### src/rtl/ber_statistics_pkg.sv
// Shared types and widths for the BER statistics block.
// Also holds the saturating adder used by the three point counters.
package ber_statistics_pkg;

  localparam int CODE_LEN_DEF = 256;
  localparam int CHUNK_DEF    = 32;
  localparam int N_CHUNKS     = CODE_LEN_DEF / CHUNK_DEF;
  localparam int CNT_W        = 32;
  localparam int SIGMA_W      = 10;

  typedef enum logic [2:0] {
    S_IDLE    = 3'd0,
    S_COUNT   = 3'd1,
    S_ACCUM   = 3'd2,
    S_CHECK   = 3'd3,
    S_REPORT  = 3'd4,
    S_RESTART = 3'd5,
    S_DONE    = 3'd6
  } state_t;

  function automatic logic [CNT_W-1:0] sat_add(input logic [CNT_W-1:0] a,
                                               input logic [CNT_W-1:0] b);
    logic [CNT_W:0] s;
    s = {1'b0, a} + {1'b0, b};
    return s[CNT_W] ? {CNT_W{1'b1}} : s[CNT_W-1:0];
  endfunction

endpackage

### src/rtl/ber_statistics_popcount.sv
// Combinational population count of one chunk of the error vector.
module ber_popcount #(
  parameter int W = 32
) (
  input  logic [W-1:0]             i_bits,
  output logic [$clog2(W+1)-1:0]   o_count
);

  localparam int PC_W = $clog2(W+1);

  always_comb begin
    o_count = '0;
    for (int i = 0; i < W; i++) begin
      o_count = o_count + PC_W'(i_bits[i]);
    end
  end

endmodule

### src/rtl/ber_statistics.sv
// BER accumulator for one sigma point at a time; steps sigma and restarts the chain.
// state   | meaning
// IDLE    | wait for a decoder_down rising edge
// COUNT   | popcount one chunk of the error vector per cycle, LSB chunk first
// ACCUM   | fold the frame's error count into the saturating counters
// CHECK   | decide whether the point is closed
// REPORT  | one-cycle decoder_sigma_down, step sigma
// RESTART | hold modulation_rst low, then clear counters
// DONE    | sweep finished, frozen until reset
module ber_statistics
  import ber_statistics_pkg::*;
#(
  parameter int                 CodeLen               = CODE_LEN_DEF,
  parameter int                 Chunk                 = CHUNK_DEF,
  parameter int                 Frames_Per_Sigma      = 1000,
  parameter int                 Err_Target            = 100,
  parameter int                 Sigma_Iteration_Times = 20,
  parameter logic [SIGMA_W-1:0] Sigma_Start           = 10'd600,
  parameter logic [SIGMA_W-1:0] Sigma_Step            = 10'd25,
  parameter int                 Rst_Cycles            = 4
) (
  input  logic               clk,
  input  logic               rst,
  input  logic               decoder_down,
  input  logic [CodeLen-1:0] prototype_sequence,
  input  logic [CodeLen-1:0] decision_information,
  output logic [SIGMA_W-1:0] sigma,
  output logic               modulation_rst,
  output logic [CNT_W-1:0]   biterror_counter,
  output logic [CNT_W-1:0]   decoder_Code_counter,
  output logic [CNT_W-1:0]   frame_error_counter,
  output logic               decoder_sigma_down,
  output logic               sweep_done,
  output logic               overrun
);

  localparam int NCH     = CodeLen / Chunk;
  localparam int PC_W    = $clog2(Chunk + 1);
  localparam int FE_W    = $clog2(CodeLen + 1);
  localparam int TMR_MAX = (NCH > Rst_Cycles) ? NCH : Rst_Cycles;
  localparam int TMR_W   = $clog2(TMR_MAX + 1);
  localparam int PT_W    = $clog2(Sigma_Iteration_Times + 1);

  state_t               r_state, w_next;
  logic                 r_dd;
  logic [CodeLen-1:0]   r_err_vec;
  logic [FE_W-1:0]      r_frame_err;
  logic [TMR_W-1:0]     r_timer;
  logic [CNT_W-1:0]     r_bit, r_code, r_ferr;
  logic [SIGMA_W-1:0]   r_sigma;
  logic [PT_W-1:0]      r_point;
  logic                 r_overrun;
  logic                 w_frame, w_busy, w_close, w_last, w_tc;
  logic [PC_W-1:0]      w_pop;

  assign w_frame = decoder_down & ~r_dd;
  assign w_busy  = (r_state != S_IDLE) && (r_state != S_DONE);
  assign w_tc    = (r_timer == '0);
  assign w_close = (r_code == CNT_W'(Frames_Per_Sigma)) || (r_bit >= CNT_W'(Err_Target));
  assign w_last  = (r_point == PT_W'(Sigma_Iteration_Times - 1));

  ber_popcount #(.W(Chunk)) u_popcount (
    .i_bits  (r_err_vec[Chunk-1:0]),
    .o_count (w_pop)
  );

  always_ff @(posedge clk) begin
    if (!rst) r_state <= S_IDLE;
    else      r_state <= w_next;
  end

  always_comb begin
    w_next = r_state;
    case (r_state)
      S_IDLE:    if (w_frame) w_next = S_COUNT;
      S_COUNT:   if (w_tc) w_next = S_ACCUM;
      S_ACCUM:   w_next = S_CHECK;
      S_CHECK:   w_next = w_close ? S_REPORT : S_IDLE;
      S_REPORT:  w_next = w_last ? S_DONE : S_RESTART;
      S_RESTART: if (w_tc) w_next = S_IDLE;
      S_DONE:    w_next = S_DONE;
      default:   w_next = S_IDLE;
    endcase
  end

  always_ff @(posedge clk) begin
    if (!rst) begin
      r_dd        <= 1'b0;
      r_err_vec   <= '0;
      r_frame_err <= '0;
      r_timer     <= '0;
      r_bit       <= '0;
      r_code      <= '0;
      r_ferr      <= '0;
      r_sigma     <= Sigma_Start;
      r_point     <= '0;
      r_overrun   <= 1'b0;
    end else begin
      r_dd <= decoder_down;
      if (w_frame && w_busy) r_overrun <= 1'b1;
      case (r_state)
        S_IDLE: if (w_frame) begin
          r_err_vec   <= prototype_sequence ^ decision_information;
          r_frame_err <= '0;
          r_timer     <= TMR_W'(NCH - 1);
        end
        S_COUNT: begin
          // shifting keeps the popcount input fixed on the low chunk
          r_frame_err <= r_frame_err + FE_W'(w_pop);
          r_err_vec   <= r_err_vec >> Chunk;
          r_timer     <= r_timer - 1'b1;
        end
        S_ACCUM: begin
          r_bit  <= sat_add(r_bit, CNT_W'(r_frame_err));
          r_code <= sat_add(r_code, CNT_W'(1));
          r_ferr <= sat_add(r_ferr, CNT_W'(r_frame_err != '0));
        end
        S_REPORT: if (!w_last) begin
          r_sigma <= (r_sigma < Sigma_Step) ? '0 : r_sigma - Sigma_Step;
          r_point <= r_point + 1'b1;
          r_timer <= TMR_W'(Rst_Cycles - 1);
        end
        S_RESTART: begin
          r_timer <= r_timer - 1'b1;
          if (w_tc) begin
            r_bit  <= '0;
            r_code <= '0;
            r_ferr <= '0;
          end
        end
        default: ;
      endcase
    end
  end

  assign sigma                = r_sigma;
  assign modulation_rst       = (r_state != S_RESTART);
  assign biterror_counter     = r_bit;
  assign decoder_Code_counter = r_code;
  assign frame_error_counter  = r_ferr;
  assign decoder_sigma_down   = (r_state == S_REPORT);
  assign sweep_done           = (r_state == S_DONE);
  assign overrun              = r_overrun;

endmodule

### config.mk
export PLATFORM = ihp-sg13g2
export DESIGN_NAME = ber_statistics
export DESIGN_NICKNAME = d
export VERILOG_FILES = /design/src/rtl/ber_statistics_pkg.sv /design/src/rtl/ber_statistics_popcount.sv /design/src/rtl/ber_statistics.sv
export SDC_FILE = /design/constraint.sdc
export NUM_CORES = 1
export LEC_CHECK = 0
export BUFFER_PORTS_ARGS = -buffer_cell sg13g2_buf_4
export CAP_MARGIN = 20
export CORE_MARGIN = 22
export CORE_UTILIZATION = 23
export DETAILED_ROUTE_END_ITERATION = 8
export SYNTH_ARGS = -nofsm -noshare
export SYNTH_HDL_FRONTEND = slang
export SYNTH_SLANG_ARGS = --single-unit
export TNS_END_PERCENT = 100
### constraint.sdc
create_clock -name clk -period 4.1 [get_ports clk]
set_input_delay 0.41 -clock clk [delete_from_list [all_inputs] [get_ports clk]]
set_output_delay 0.41 -clock clk [all_outputs]
set_load 0.005 [all_outputs]
==> impl_results.md, run 1 <==
- Critical Path, Cell by Cell: xnor2_1, xnor2_1, xnor2_1, xnor2_1, xnor2_1, xnor2_1, buf_2, buf_1, a21oi_1, o21ai_1, and3_1, o21ai_1, nand4_1, buf_1, nand2_1, a221oi_1, nor4_1, or4_1, a21oi_2, mux2_1
- Iteration-0 DRC Markers: 1123
- Post-synthesis cell area: 42300 um2
- Synth Instances: 2800
- CORE AREA: 183000 um2
- Half-perimeter wire length of the detailed placement result: 101 mm
- CP endpoint kind: register
- Normalized max-slew margin: 0.695
- RSZ-0062 raised after global routing: false
- CP delay by family, top: XOR/XNOR gates
- Data required time at the worst endpoint: 4.28 ns
- Outcome: finished clean
- Number of buffers created by CTS: 58
- Full die area: 224000 um2
- Max-cap violations: 0
- Slowest CP cell: or4_1
- Critical setup path kind: register to register
- Most frequently used flop master after synthesis: dfrbpq_1
- Net total in the final layout: 4311
- Pins Over Slew Limit: 0
- Final clock skew: 0.0110 ns
- Antenna violations before repair: 0
- H-tree depth reported by CTS: 3
- IR drop worst, VDD: 6.41 mV
- Number of different library cells in the post-synthesis netlist: 33
- Total of fill cells in the finished design: 12100
- Shortest period the worst path allows: 3.58 ns
- Maximum fanout along the worst path: 8
- Ratio of routed vias to standard cells: 5.80
- Total area of multi-input combinational cells: 20200 um2
- Vias: 22000
- Final setup violation count: 0
- Final worst-path cycle share: 0.872
- Count of buffering cells on the critical path with inverters included: 3
- #FFs+latches synth: 385
- Pin count of the biggest net entering global routing: 9
- Initial core utilization: 0.231
- Avg WL per Cell: 31.6 um
- CTS Sinks: 385
- Number of buffers between clock root and the deepest sink: 3
- Dominant combinational cell family by area after synthesis: compound AO/OA/AOI/OAI gates
- Leakage: 8250 nW
- Latest clock arrival within the worst-skew pair: 0.30 ns
- Dpl ws: 0.374 ns
- Aggregate global-route resource usage: 0.0677
- Worst min path class: input pin to register
- Avg Inst Size Synth: 15.1 um2
- Total detailed-routing wirelength: 120 mm
- Die outline width: 473 um
- Pins over their fanout limit: 0
- Setup TNS after final layout: 0 ns
- Share of the synthesized area in compound gates (AO/OA/AOI/OAI): 0.213
- Crit path largest cell delay: 0.31 ns
- Most frequent standard cell in the layout excluding fill and tap cells: buf_4
- Share of post-route cells with drive strength above 1: 0.184
- Register area share after synthesis: 0.446
- Port Buffer Count: 624
- Data arrival time of the critical path: 3.75 ns
- Basic-gate share of the synthesized area counting and, or, nand and nor cells: 0.152
- Synth Warn #: 1
- Area share of xor/xnor cells in the synthesized design: 0.110
- 1st-pass router iterations: 4
- Final weighted congestion in routability-driven placement: 0.586
- Area of all sequential standard cells: 18900 um2
- Share of cell area taken by muxes after synthesis: 0.00172
- Final Worst Setup Slack: 0.525 ns
- Clock transition at the registers of the reported paths: 0.03 ns
- Height of the die: 473 um
- Slew at the pin with the worst max-slew slack: 0.766 ns
- Startpoint type of the worst setup path: register
- Clk Tree Root Cell: buf_16
- Top library cells by usage in the layout, fill and taps aside: buf_4, dfrbpq_1, tiehi
- Number of global-route vias before repair: 22600
- Final hold slack: 0.294 ns
- Peak Freq: 280 MHz
- Final Util: 0.308
- Critical path's most frequent cell: xnor2_1
- N_diodes: 0
- Congestion Overflow GR: 0
- Standard-cell rows: 113
- Count of boundary I/O pins: 625
- Tapcell count: 0
- First-pass GRT wire length: 173 mm
- Number of design rule violations left after detail routing: 0
- Final number of hold-violating endpoints: 0
- TritonCTS clock tree: done
- Area delta synth->final: 33.5%
- Number of nets still failing antenna checks after routing: 0
- Cell Pwr Density: 221 nW/um2
kinds of logic (layout without fill, tap and decap cells):
kind of cell              after synthesis  in the layout
xor gates and xnor gates              320            320
buffers and inverters                 459           1078
DFF                                   385            385
other                                   1            385
and+or+nand+nor                       765            765
muxes                                   4              4
AOI/OAI and AO/OA                     866            866
state kept, by name, summed over array words and instances, names as in the netlist:
name                  flops
frame_error_counter      32
decoder_Code_counter     32
biterror_counter         32
r_state                   3
r_timer                   4
r_err_vec               256
r_frame_err               9
overrun                   1
sigma                    10
r_point                   5
r_dd                      1
report_power, final:
group | internal [mW] | total, mW | switching [mW]
sequential | 5.52 | 5.67 | 0.152
clock | 2.34 | 3.55 | 1.20
combinational | 1.33 | 3.23 | 1.90
total | 9.19 | 12.4 | 3.25
layout make-up:
class	count	area share
multi-input cells	1955	0.357
flip-flops and latches	385	0.334
repair buffers	878	0.193
clock buffers	66	0.0530
tie cells	385	0.0495
inverters	133	0.0128
clock inverters	1	0.0000964
cells in the mapped netlist, drive strengths merged, types with 10 or more instances:
library cell | n | share of area
nor2 | 228 | 0.039
xnor2 | 140 | 0.048
dfrbpq | 385 | 0.45
nor4 | 20 | 0.0052
inv | 133 | 0.017
o21ai | 273 | 0.059
and2 | 39 | 0.0084
nand3 | 38 | 0.0082
buf | 326 | 0.060
nand2 | 240 | 0.041
and3 | 24 | 0.0072
nor2b | 12 | 0.0026
a221oi | 104 | 0.036
and4 | 11 | 0.0038
or3 | 13 | 0.0039
xor2 | 180 | 0.062
or2 | 10 | 0.0021
nor3 | 67 | 0.014
a21oi | 220 | 0.048
a22oi | 225 | 0.058
nand2b | 28 | 0.0060
nand4 | 25 | 0.0064
a21o | 44 | 0.013
routing by layer:
metal / part of all wire / up-vias / GRT usage / wire length (um)
Metal5: 0.00013 / - / 0 / 16
Metal4: 0.030 / 6 / 0.00179 / 3610
Metal3: 0.41 / 435 / 0.101 / 49600
Metal2: 0.56 / 9998 / 0.175 / 66900
Metal1: - / 11600 / - / -
per-stage QoR:
| step | cells | total power [mW] | instance area, um2 |
|---|---|---|---|
| finish | 3803 | 12.4 | 56400 |
| global route | 3803 | 13.0 | 56400 |
| CTS | 3798 | 12.4 | 56400 |
| detailed placement | 3731 | 8.85 | 53400 |
| global placement | 3731 | 8.80 | 53400 |
| floorplan | 3184 | 8.13 | 45100 |
timing repair:
action | CTS | global route
setup buffers | 0 | 5
hold buffers | 0 | 0
gates resized for setup | 0 | 0
setup endpoints to repair | 0 | 2
worst paths after layout:
check / startpoint / endpoint / slack, ns / depth (start not counted)
setup / recovery: r_err_vec[26] / r_frame_err[7] / 0.52 / 20
hold / removal: decoder_down / r_dd / 0.29 / 2
setup reg to reg: r_err_vec[26] / r_frame_err[7] / 0.52 / 20
hold reg to reg: r_err_vec[109] / r_err_vec[109] / 0.30 / 2
Power figures use the tool's default switching activity.
==> run 2, diff against run 1 <==
--- a/config.mk
+++ b/config.mk
@@ -5,11 +5,14 @@
 export SDC_FILE = /design/constraint.sdc
 export NUM_CORES = 1
 export LEC_CHECK = 0
+export ABC_AREA = 1
 export BUFFER_PORTS_ARGS = -buffer_cell sg13g2_buf_4
 export CAP_MARGIN = 20
 export CORE_MARGIN = 22
 export CORE_UTILIZATION = 23
 export DETAILED_ROUTE_END_ITERATION = 8
+export GPL_TIMING_DRIVEN = 1
+export SKIP_CTS_REPAIR_TIMING = 1
 export SYNTH_ARGS = -nofsm -noshare
 export SYNTH_HDL_FRONTEND = slang
 export SYNTH_SLANG_ARGS = --single-unit
==> impl_results.md, run 2 <==
- Final clock skew: 0.0163 ns (+0.00534 ns)
- TritonCTS clock tree: done
- Number of buffers between clock root and the deepest sink: 3 (unchanged)
- Height of the die: 464 um (-1.8%)
- Final setup violation count: 0 (unchanged)
- Aggregate global-route resource usage: 0.0666 (-0.00113)
- Number of design rule violations left after detail routing: 0 (unchanged)
- Area share of the largest cell type after synthesis: 0.464 (+0.0179)
- Number of buffers created by CTS: 58 (unchanged)
- Cell internal power dissipation: 9.03 mW (-1.7%)
- Clk Tree Root Cell: buf_16
- Most flops, register: r_err_vec
- Clock transition at the registers of the reported paths: 0.03 ns (about the same)
- Share of post-route cells with drive strength above 1: 0.214 (+0.0307)
- Worst min path class: input pin to register
- Avg WL per Cell: 30.9 um (-2.2%)
- Peak Freq: 268 MHz (-4.3%)
- Dpl ws: 0.285 ns (-0.0881 ns)
- Critical setup path kind: register to register
- Number of global-route vias before repair: 21200 (-5.9%)
- RSZ-0062 raised after global routing: false
- Largest cells by area after synthesis: dfrbpq_1, nand2_1, xor2_1
- Commonest cells in the synthesized netlist: nand2_1, dfrbpq_1, a21oi_1
- CP endpoint kind: register
- Most common cell in the netlist: nand2_1
- Avg Inst Size Synth: 15.5 um2 (+2.6%)
- Total detailed-routing wirelength: 115 mm (-4.0%)
- Pins over their fanout limit: 0 (unchanged)
- Combinational power share: 0.231 (-0.028)
- Fraction of Metal2 tracks used by global routing: 0.156 (-0.0189)
- Area delta synth->final: 35.8%
- Final weighted congestion in routability-driven placement: 0.597 (+1.8%)
- Shortest period the worst path allows: 3.74 ns (+0.162 ns)
- R2r setup slk: 0.36 ns (-0.16 ns)
- Crit path largest cell delay: 0.22 ns (-0.09 ns)
- Post-synthesis cell area: 40700 um2 (-3.9%)
- Endpoint of the worst setup timing path: decoder_Code_counter[1]
- Synth Instances: 2625 (-6.3%)
- Data arrival time of the critical path: 3.89 ns (+0.14 ns)
- Setup TNS after final layout: 0 ns (unchanged)
- Initial core utilization: 0.231 (-0.000258)
- Cell Pwr Density: 219 nW/um2 (-0.82%)
- Switching Fraction: 0.251 (-0.0102)
- Synth Warn #: 1 (unchanged)
- Critical path's most frequent cell: nor2_2
- Fraction of Metal3 tracks used by global routing: 0.114 (+0.0124)
- Data required time at the worst endpoint: 4.25 ns (-0.03 ns)
- Final Worst Setup Slack: 0.362 ns (-0.162 ns)
- Worst reg2reg path endpoint: decoder_Code_counter[1]
- CTS Sinks: 385 (unchanged)
- Critical Path Start: decoder_Code_counter[1]
- Port Buffer Count: 624 (unchanged)
- Latest clock arrival within the worst-skew pair: 0.30 ns (about the same)
- Post-Place Cell Area: 52200 um2 (-2.3%)
- Leakage: 7880 nW (-4.4%)
- IR drop worst, VDD: 13.3 mV (+110%)
- N_diodes: 0 (unchanged)
- 1st-pass router iterations: 4 (unchanged)
- Final worst-path cycle share: 0.912 (+0.0396)
- Sequential Power Share: 0.474 (+0.018)
- Number of flip-flops under the largest register name: 256 (unchanged)
- Top library cells by usage in the layout, fill and taps aside: buf_4, nand2_1, dfrbpq_1, tiehi, a21oi_1
- Number of different library cells in the post-synthesis netlist: 39 (+18%)
- H-tree depth reported by CTS: 3 (unchanged)
- CORE AREA: 176000 um2 (-3.7%)
- Antenna violations before repair: 0 (unchanged)
- Max-cap violations: 0 (unchanged)
- #FFs+latches synth: 385 (unchanged)
- Final number of hold-violating endpoints: 0 (unchanged)
- Maximum fanout along the worst path: 8 (unchanged)
- Design area: 55200 um2 (-2.2%)
- Final Util: 0.313 (+0.00493)
- Ratio of routed vias to standard cells: 5.46 (-5.7%)
- Number of nets still failing antenna checks after routing: 0 (unchanged)
- Net total in the final layout: 4243 (-1.6%)
- Standard-cell rows: 111 (-1.8%)
- Metal4 GRT Util: 0.000173 (-0.00161)
- Startpoint type of the worst setup path: register
- Slowest CP cell: dfrbpq_1
- Die outline width: 464 um (-1.8%)
- Normalized max-slew margin: 0.777 (+0.0827)
- Largest area contributor in the synthesized netlist: dfrbpq_1
- Global routing's busiest layer: Metal2
- Critical register-to-register path startpoint: decoder_Code_counter[1]
- Register area share after synthesis: 0.464 (+0.0179)
- Count of boundary I/O pins: 625 (unchanged)
- Most frequent standard cell in the layout excluding fill and tap cells: buf_4
- Vias: 20400 (-7.4%)
- Power dissipated by switching net loads: 3.03 mW (-6.8%)
- Congestion Overflow GR: 0 (unchanged)
- Half-perimeter wire length of the detailed placement result: 97.4 mm (-3.7%)
- Clock share of power: 0.296 (+0.011)
- First-pass GRT wire length: 163 mm (-5.9%)
- Most frequently used flop master after synthesis: dfrbpq_1
- Slew at the pin with the worst max-slew slack: 0.558 ns (-0.207 ns)
- Pins Over Slew Limit: 0 (unchanged)
- Iteration-0 DRC Markers: 1061 (-5.5%)
- Full die area: 216000 um2 (-3.5%)
- Pin count of the biggest net entering global routing: 9 (unchanged)
- Outcome: finished clean
- Worst reg2reg path depth: 42 (+110%)
- Tapcell count: 0 (unchanged)
run 2: changes by cell type after synthesis, sizes merged, moves of 61 or more:
cell	before	now
nand2	240	426
inv	133	233
nor2	228	161
a21oi	220	290
o21ai	273	177
a22oi	225	164
buf	326	190
run 2: worst min path at each step:
| stage | start | depth (start not counted) | end |
|---|---|---|---|
| 6_report | decoder_down | 3 | r_dd |
| 5_1_grt | decoder_down | 3 | r_dd |
| 4_1_cts | rst | 3 | r_err_vec[38] |
| 3_5_place_dp | r_point[4] | 1 | r_point[4] |
| 3_3_place_gp | r_point[4] | 1 | r_point[4] |
| 2_1_floorplan | r_point[4] | 1 | r_point[4] |
run 2: cell families after synthesis:
group	Yosys count	synth area share
compound gates	756	0.195
simple gates	740	0.148
buf+inv	427	0.0801
flops	385	0.464
xor+xnor	316	0.113
other cells	1	0.000179
run 2: through the flow:
step                      hold WS [ns]  instances  power [mW]
after global routing             0.207       3735        12.6
after detailed placement         0.281       3666        8.54
after CTS                        0.198       3733        12.1
after global placement           0.273       3666        8.46
final                            0.268       3735        12.1
after floorplan                  0.263       3009        7.63
run 2: area by class of cell:
type | instances | area [um2]
clock buffer | 66 | 2990
multi-input combinational | 1812 | 18500
inverter | 233 | 1280
timing repair buffer | 853 | 10700
clock inverter | 1 | 5.44
sequential | 385 | 18900
fill | 11700 | 121000
tie | 385 | 2790
run 2: critical path, delay by kind of cell, from the launching register on:
kind,cells,cell delay (ns)
DFF,1,0.22
buffers and inverters,14,0.85
AOI/OAI and AO/OA,2,0.15
and+or+nand+nor,26,2.39
run 2: per-layer routing:
metal	vias up	wire [um]
Metal4	0	1320
Metal1	11000	-
Metal2	9214	60300
Metal3	211	53700
Metal5	-	0
run 2: power by group through the flow:
stage,Combinational [mW],Sequential (mW),Clock (mW)
2_1_floorplan,1.94,5.69,0
3_3_place_gp,2.70,5.76,0
3_5_place_dp,2.77,5.76,0
4_1_cts,2.78,5.72,3.62
5_1_grt,3.11,5.75,3.75
6_report,2.78,5.72,3.57
==> run 3, diff against run 2 <==
--- a/config.mk
+++ b/config.mk
@@ -8,8 +8,9 @@
 export ABC_AREA = 1
 export BUFFER_PORTS_ARGS = -buffer_cell sg13g2_buf_4
 export CAP_MARGIN = 20
-export CORE_MARGIN = 22
+export CORE_MARGIN = 20
 export CORE_UTILIZATION = 23
+export CTS_BUF_LIST = sg13g2_buf_8
 export DETAILED_ROUTE_END_ITERATION = 8
 export GPL_TIMING_DRIVEN = 1
 export SKIP_CTS_REPAIR_TIMING = 1
==> impl_results.md, run 3 (synthesis results as in run 2) <==
- Outcome: finished clean
- Number of buffers between clock root and the deepest sink: 3 (unchanged)
- CTS Sinks: 385 (unchanged)
- Pins Over Slew Limit: 0 (unchanged)
- CORE AREA: 175000 um2 (-0.90%)
- Pins over their fanout limit: 0 (unchanged)
- Congestion Overflow GR: 0 (unchanged)
- CP endpoint kind: register
- Area of all sequential standard cells: 18900 um2 (unchanged)
- Number of design rule violations left after detail routing: 0 (unchanged)
- Data required time at the worst endpoint: 4.29 ns (+0.04 ns)
- Metal4 wire len: 1.81 mm (+37%)
- Tapcell count: 0 (unchanged)
- Final weighted congestion in routability-driven placement: 0.601 (+0.70%)
- Dpl ws: 0.317 ns (+0.0319 ns)
- Data arrival time of the critical path: 3.90 ns (about the same)
- 1st-pass router iterations: 4 (unchanged)
- Count of boundary I/O pins: 625 (unchanged)
- Total Metal3 wirelength after detailed routing: 53.3 mm (-0.74%)
- Most flops, register: r_err_vec
- Height of the die: 460 um (-0.86%)
- Total area of multi-input combinational cells: 18500 um2 (unchanged)
- Total of fill cells in the finished design: 11600 (-0.33%)
- Power dissipated by switching net loads: 2.79 mW (-8.0%)
- Clock share of power: 0.208 (-0.088)
- Shortest period the worst path allows: 3.71 ns (-0.0282 ns)
- Number of nets still failing antenna checks after routing: 0 (unchanged)
- RSZ-0062 raised after global routing: false
- First-pass GRT wire length: 163 mm (-0.21%)
- Critical setup path kind: register to register
- Port Buffer Count: 624 (unchanged)
- IR drop worst, VDD: 7.72 mV (-42%)
- Final worst-path cycle share: 0.905 (-0.00687)
- Combinational power share: 0.257 (+0.026)
- Ratio of routed vias to standard cells: 5.45 (-0.22%)
- Slowest CP cell: dfrbpq_1
- TritonCTS clock tree: done
- Length of routed wiring on Metal2: 59.0 mm (-2.2%)
- Number of global-route vias before repair: 21400 (+0.73%)
- Share of post-route cells with drive strength above 1: 0.217 (+0.00211)
- Number of flip-flops under the largest register name: 256 (unchanged)
- Critical path's most frequent cell: nand2_2
- Most frequent standard cell in the layout excluding fill and tap cells: buf_4
- Cell internal power dissipation: 7.87 mW (-13%)
- Post-Layout Cell Count: 3731 (-0.11%)
- Crit path largest cell delay: 0.23 ns (about the same)
- Cell Pwr Density: 198 nW/um2 (-9.3%)
- Clk Tree Root Cell: buf_8
- Peak Freq: 270 MHz (+0.76%)
- Maximum fanout along the worst path: 8 (unchanged)
- Full die area: 212000 um2 (-1.7%)
- Aggregate global-route resource usage: 0.0672 (+0.000616)
- Area delta synth->final: 32.2%
- Pin count of the biggest net entering global routing: 9 (unchanged)
- Final hold slack: 0.227 ns (-0.0407 ns)
- Max-cap violations: 0 (unchanged)
- Total detailed-routing wirelength: 114 mm (-1.1%)
- Initial core utilization: 0.233 (+0.00210)
- N_diodes: 0 (unchanged)
- Standard-cell rows: 110 (-0.90%)
- Final number of hold-violating endpoints: 0 (unchanged)
- Normalized max-slew margin: 0.755 (-0.0228)
- Final clock skew: 0.0176 ns (+0.00125 ns)
- Avg WL per Cell: 30.6 um (-0.95%)
- Iteration-0 DRC Markers: 943 (-11%)
- Antenna violations before repair: 0 (unchanged)
- Setup TNS after final layout: 0 ns (unchanged)
- Slew at the pin with the worst max-slew slack: 0.615 ns (+0.0571 ns)
- Vias: 20300 (-0.33%)
- Sequential Power Share: 0.535 (+0.061)
- Net total in the final layout: 4237 (-0.14%)
- H-tree depth reported by CTS: 3 (unchanged)
- Clock transition at the registers of the reported paths: 0.03 ns (about the same)
- Startpoint type of the worst setup path: register
- Final setup violation count: 0 (unchanged)
- Latest clock arrival within the worst-skew pair: 0.34 ns (+0.04 ns)
- Top library cells by usage in the layout, fill and taps aside: buf_4, nand2_1, dfrbpq_1, tiehi, a21oi_1
- Worst min path class: input pin to register
- Half-perimeter wire length of the detailed placement result: 96.3 mm (-1.1%)
- Final Util: 0.308 (-0.00550)
- Leakage: 7840 nW (-0.56%)
- Die outline width: 460 um (-0.86%)
- Number of buffers created by CTS: 58 (unchanged)
- Cell count after placement: 3660 (-0.16%)
- Switching Fraction: 0.262 (+0.0104)
- Final Worst Setup Slack: 0.390 ns (+0.0282 ns)
-- run 3: cell types whose count changed in the layout (fill, tap and decap cells not counted), sizes merged --
| cell | delta |
|---|---|
| buf | -6 |
| inv | +2 |
-- run 3: final timing paths --
path	from	slack [ns]	depth (start not counted)	to
worst max-delay path	r_frame_err[1]	0.39	37	biterror_counter[10]
worst min-delay path	decoder_down	0.23	3	r_dd
worst max register to register	r_frame_err[1]	0.39	37	biterror_counter[10]
worst min register to register	r_point[4]	0.30	1	r_point[4]
-- run 3: metrics by stage --
step / power [mW] / instance area (um2)
after floorplan: 7.63 / 43400
after global routing: 11.2 / 53700
final: 10.7 / 53700
after CTS: 10.7 / 53700
after global placement: 8.45 / 52100
after detailed placement: 8.51 / 52100
-- run 3: layout make-up --
type | instances | share of cell area
multi-input combinational | 1812 | 0.345
clock inverter | 3 | 0.000338
inverter | 233 | 0.0238
clock buffer | 66 | 0.0290
sequential | 385 | 0.351
tie | 385 | 0.0520
timing repair buffer | 847 | 0.199
-- run 3: metal layers --
layer / GRT usage / vias up / share of wire
Metal4: 0.000451 / 0 / 0.016
Metal2: 0.155 / 9099 / 0.52
Metal5: 0 / - / 0
Metal3: 0.116 / 268 / 0.47
Metal1: - / 11000 / -
-- run 3: critical path, delay by kind of cell (launching register included) --
kind / cells / cell delay, ns
xor+xnor: 1 / 0.14
compound gates: 10 / 1.04
buf+inv: 3 / 0.28
flops: 1 / 0.23
simple gates: 23 / 1.90
-- run 3: power by group through the flow --
stage | combinational, mW | sequential [mW] | clock, mW
final | 2.75 | 5.70 | 2.22
after detailed placement | 2.74 | 5.76 | 0
after global routing | 3.08 | 5.73 | 2.41
after global placement | 2.69 | 5.76 | 0
after floorplan | 1.94 | 5.69 | 0
after CTS | 2.76 | 5.71 | 2.26
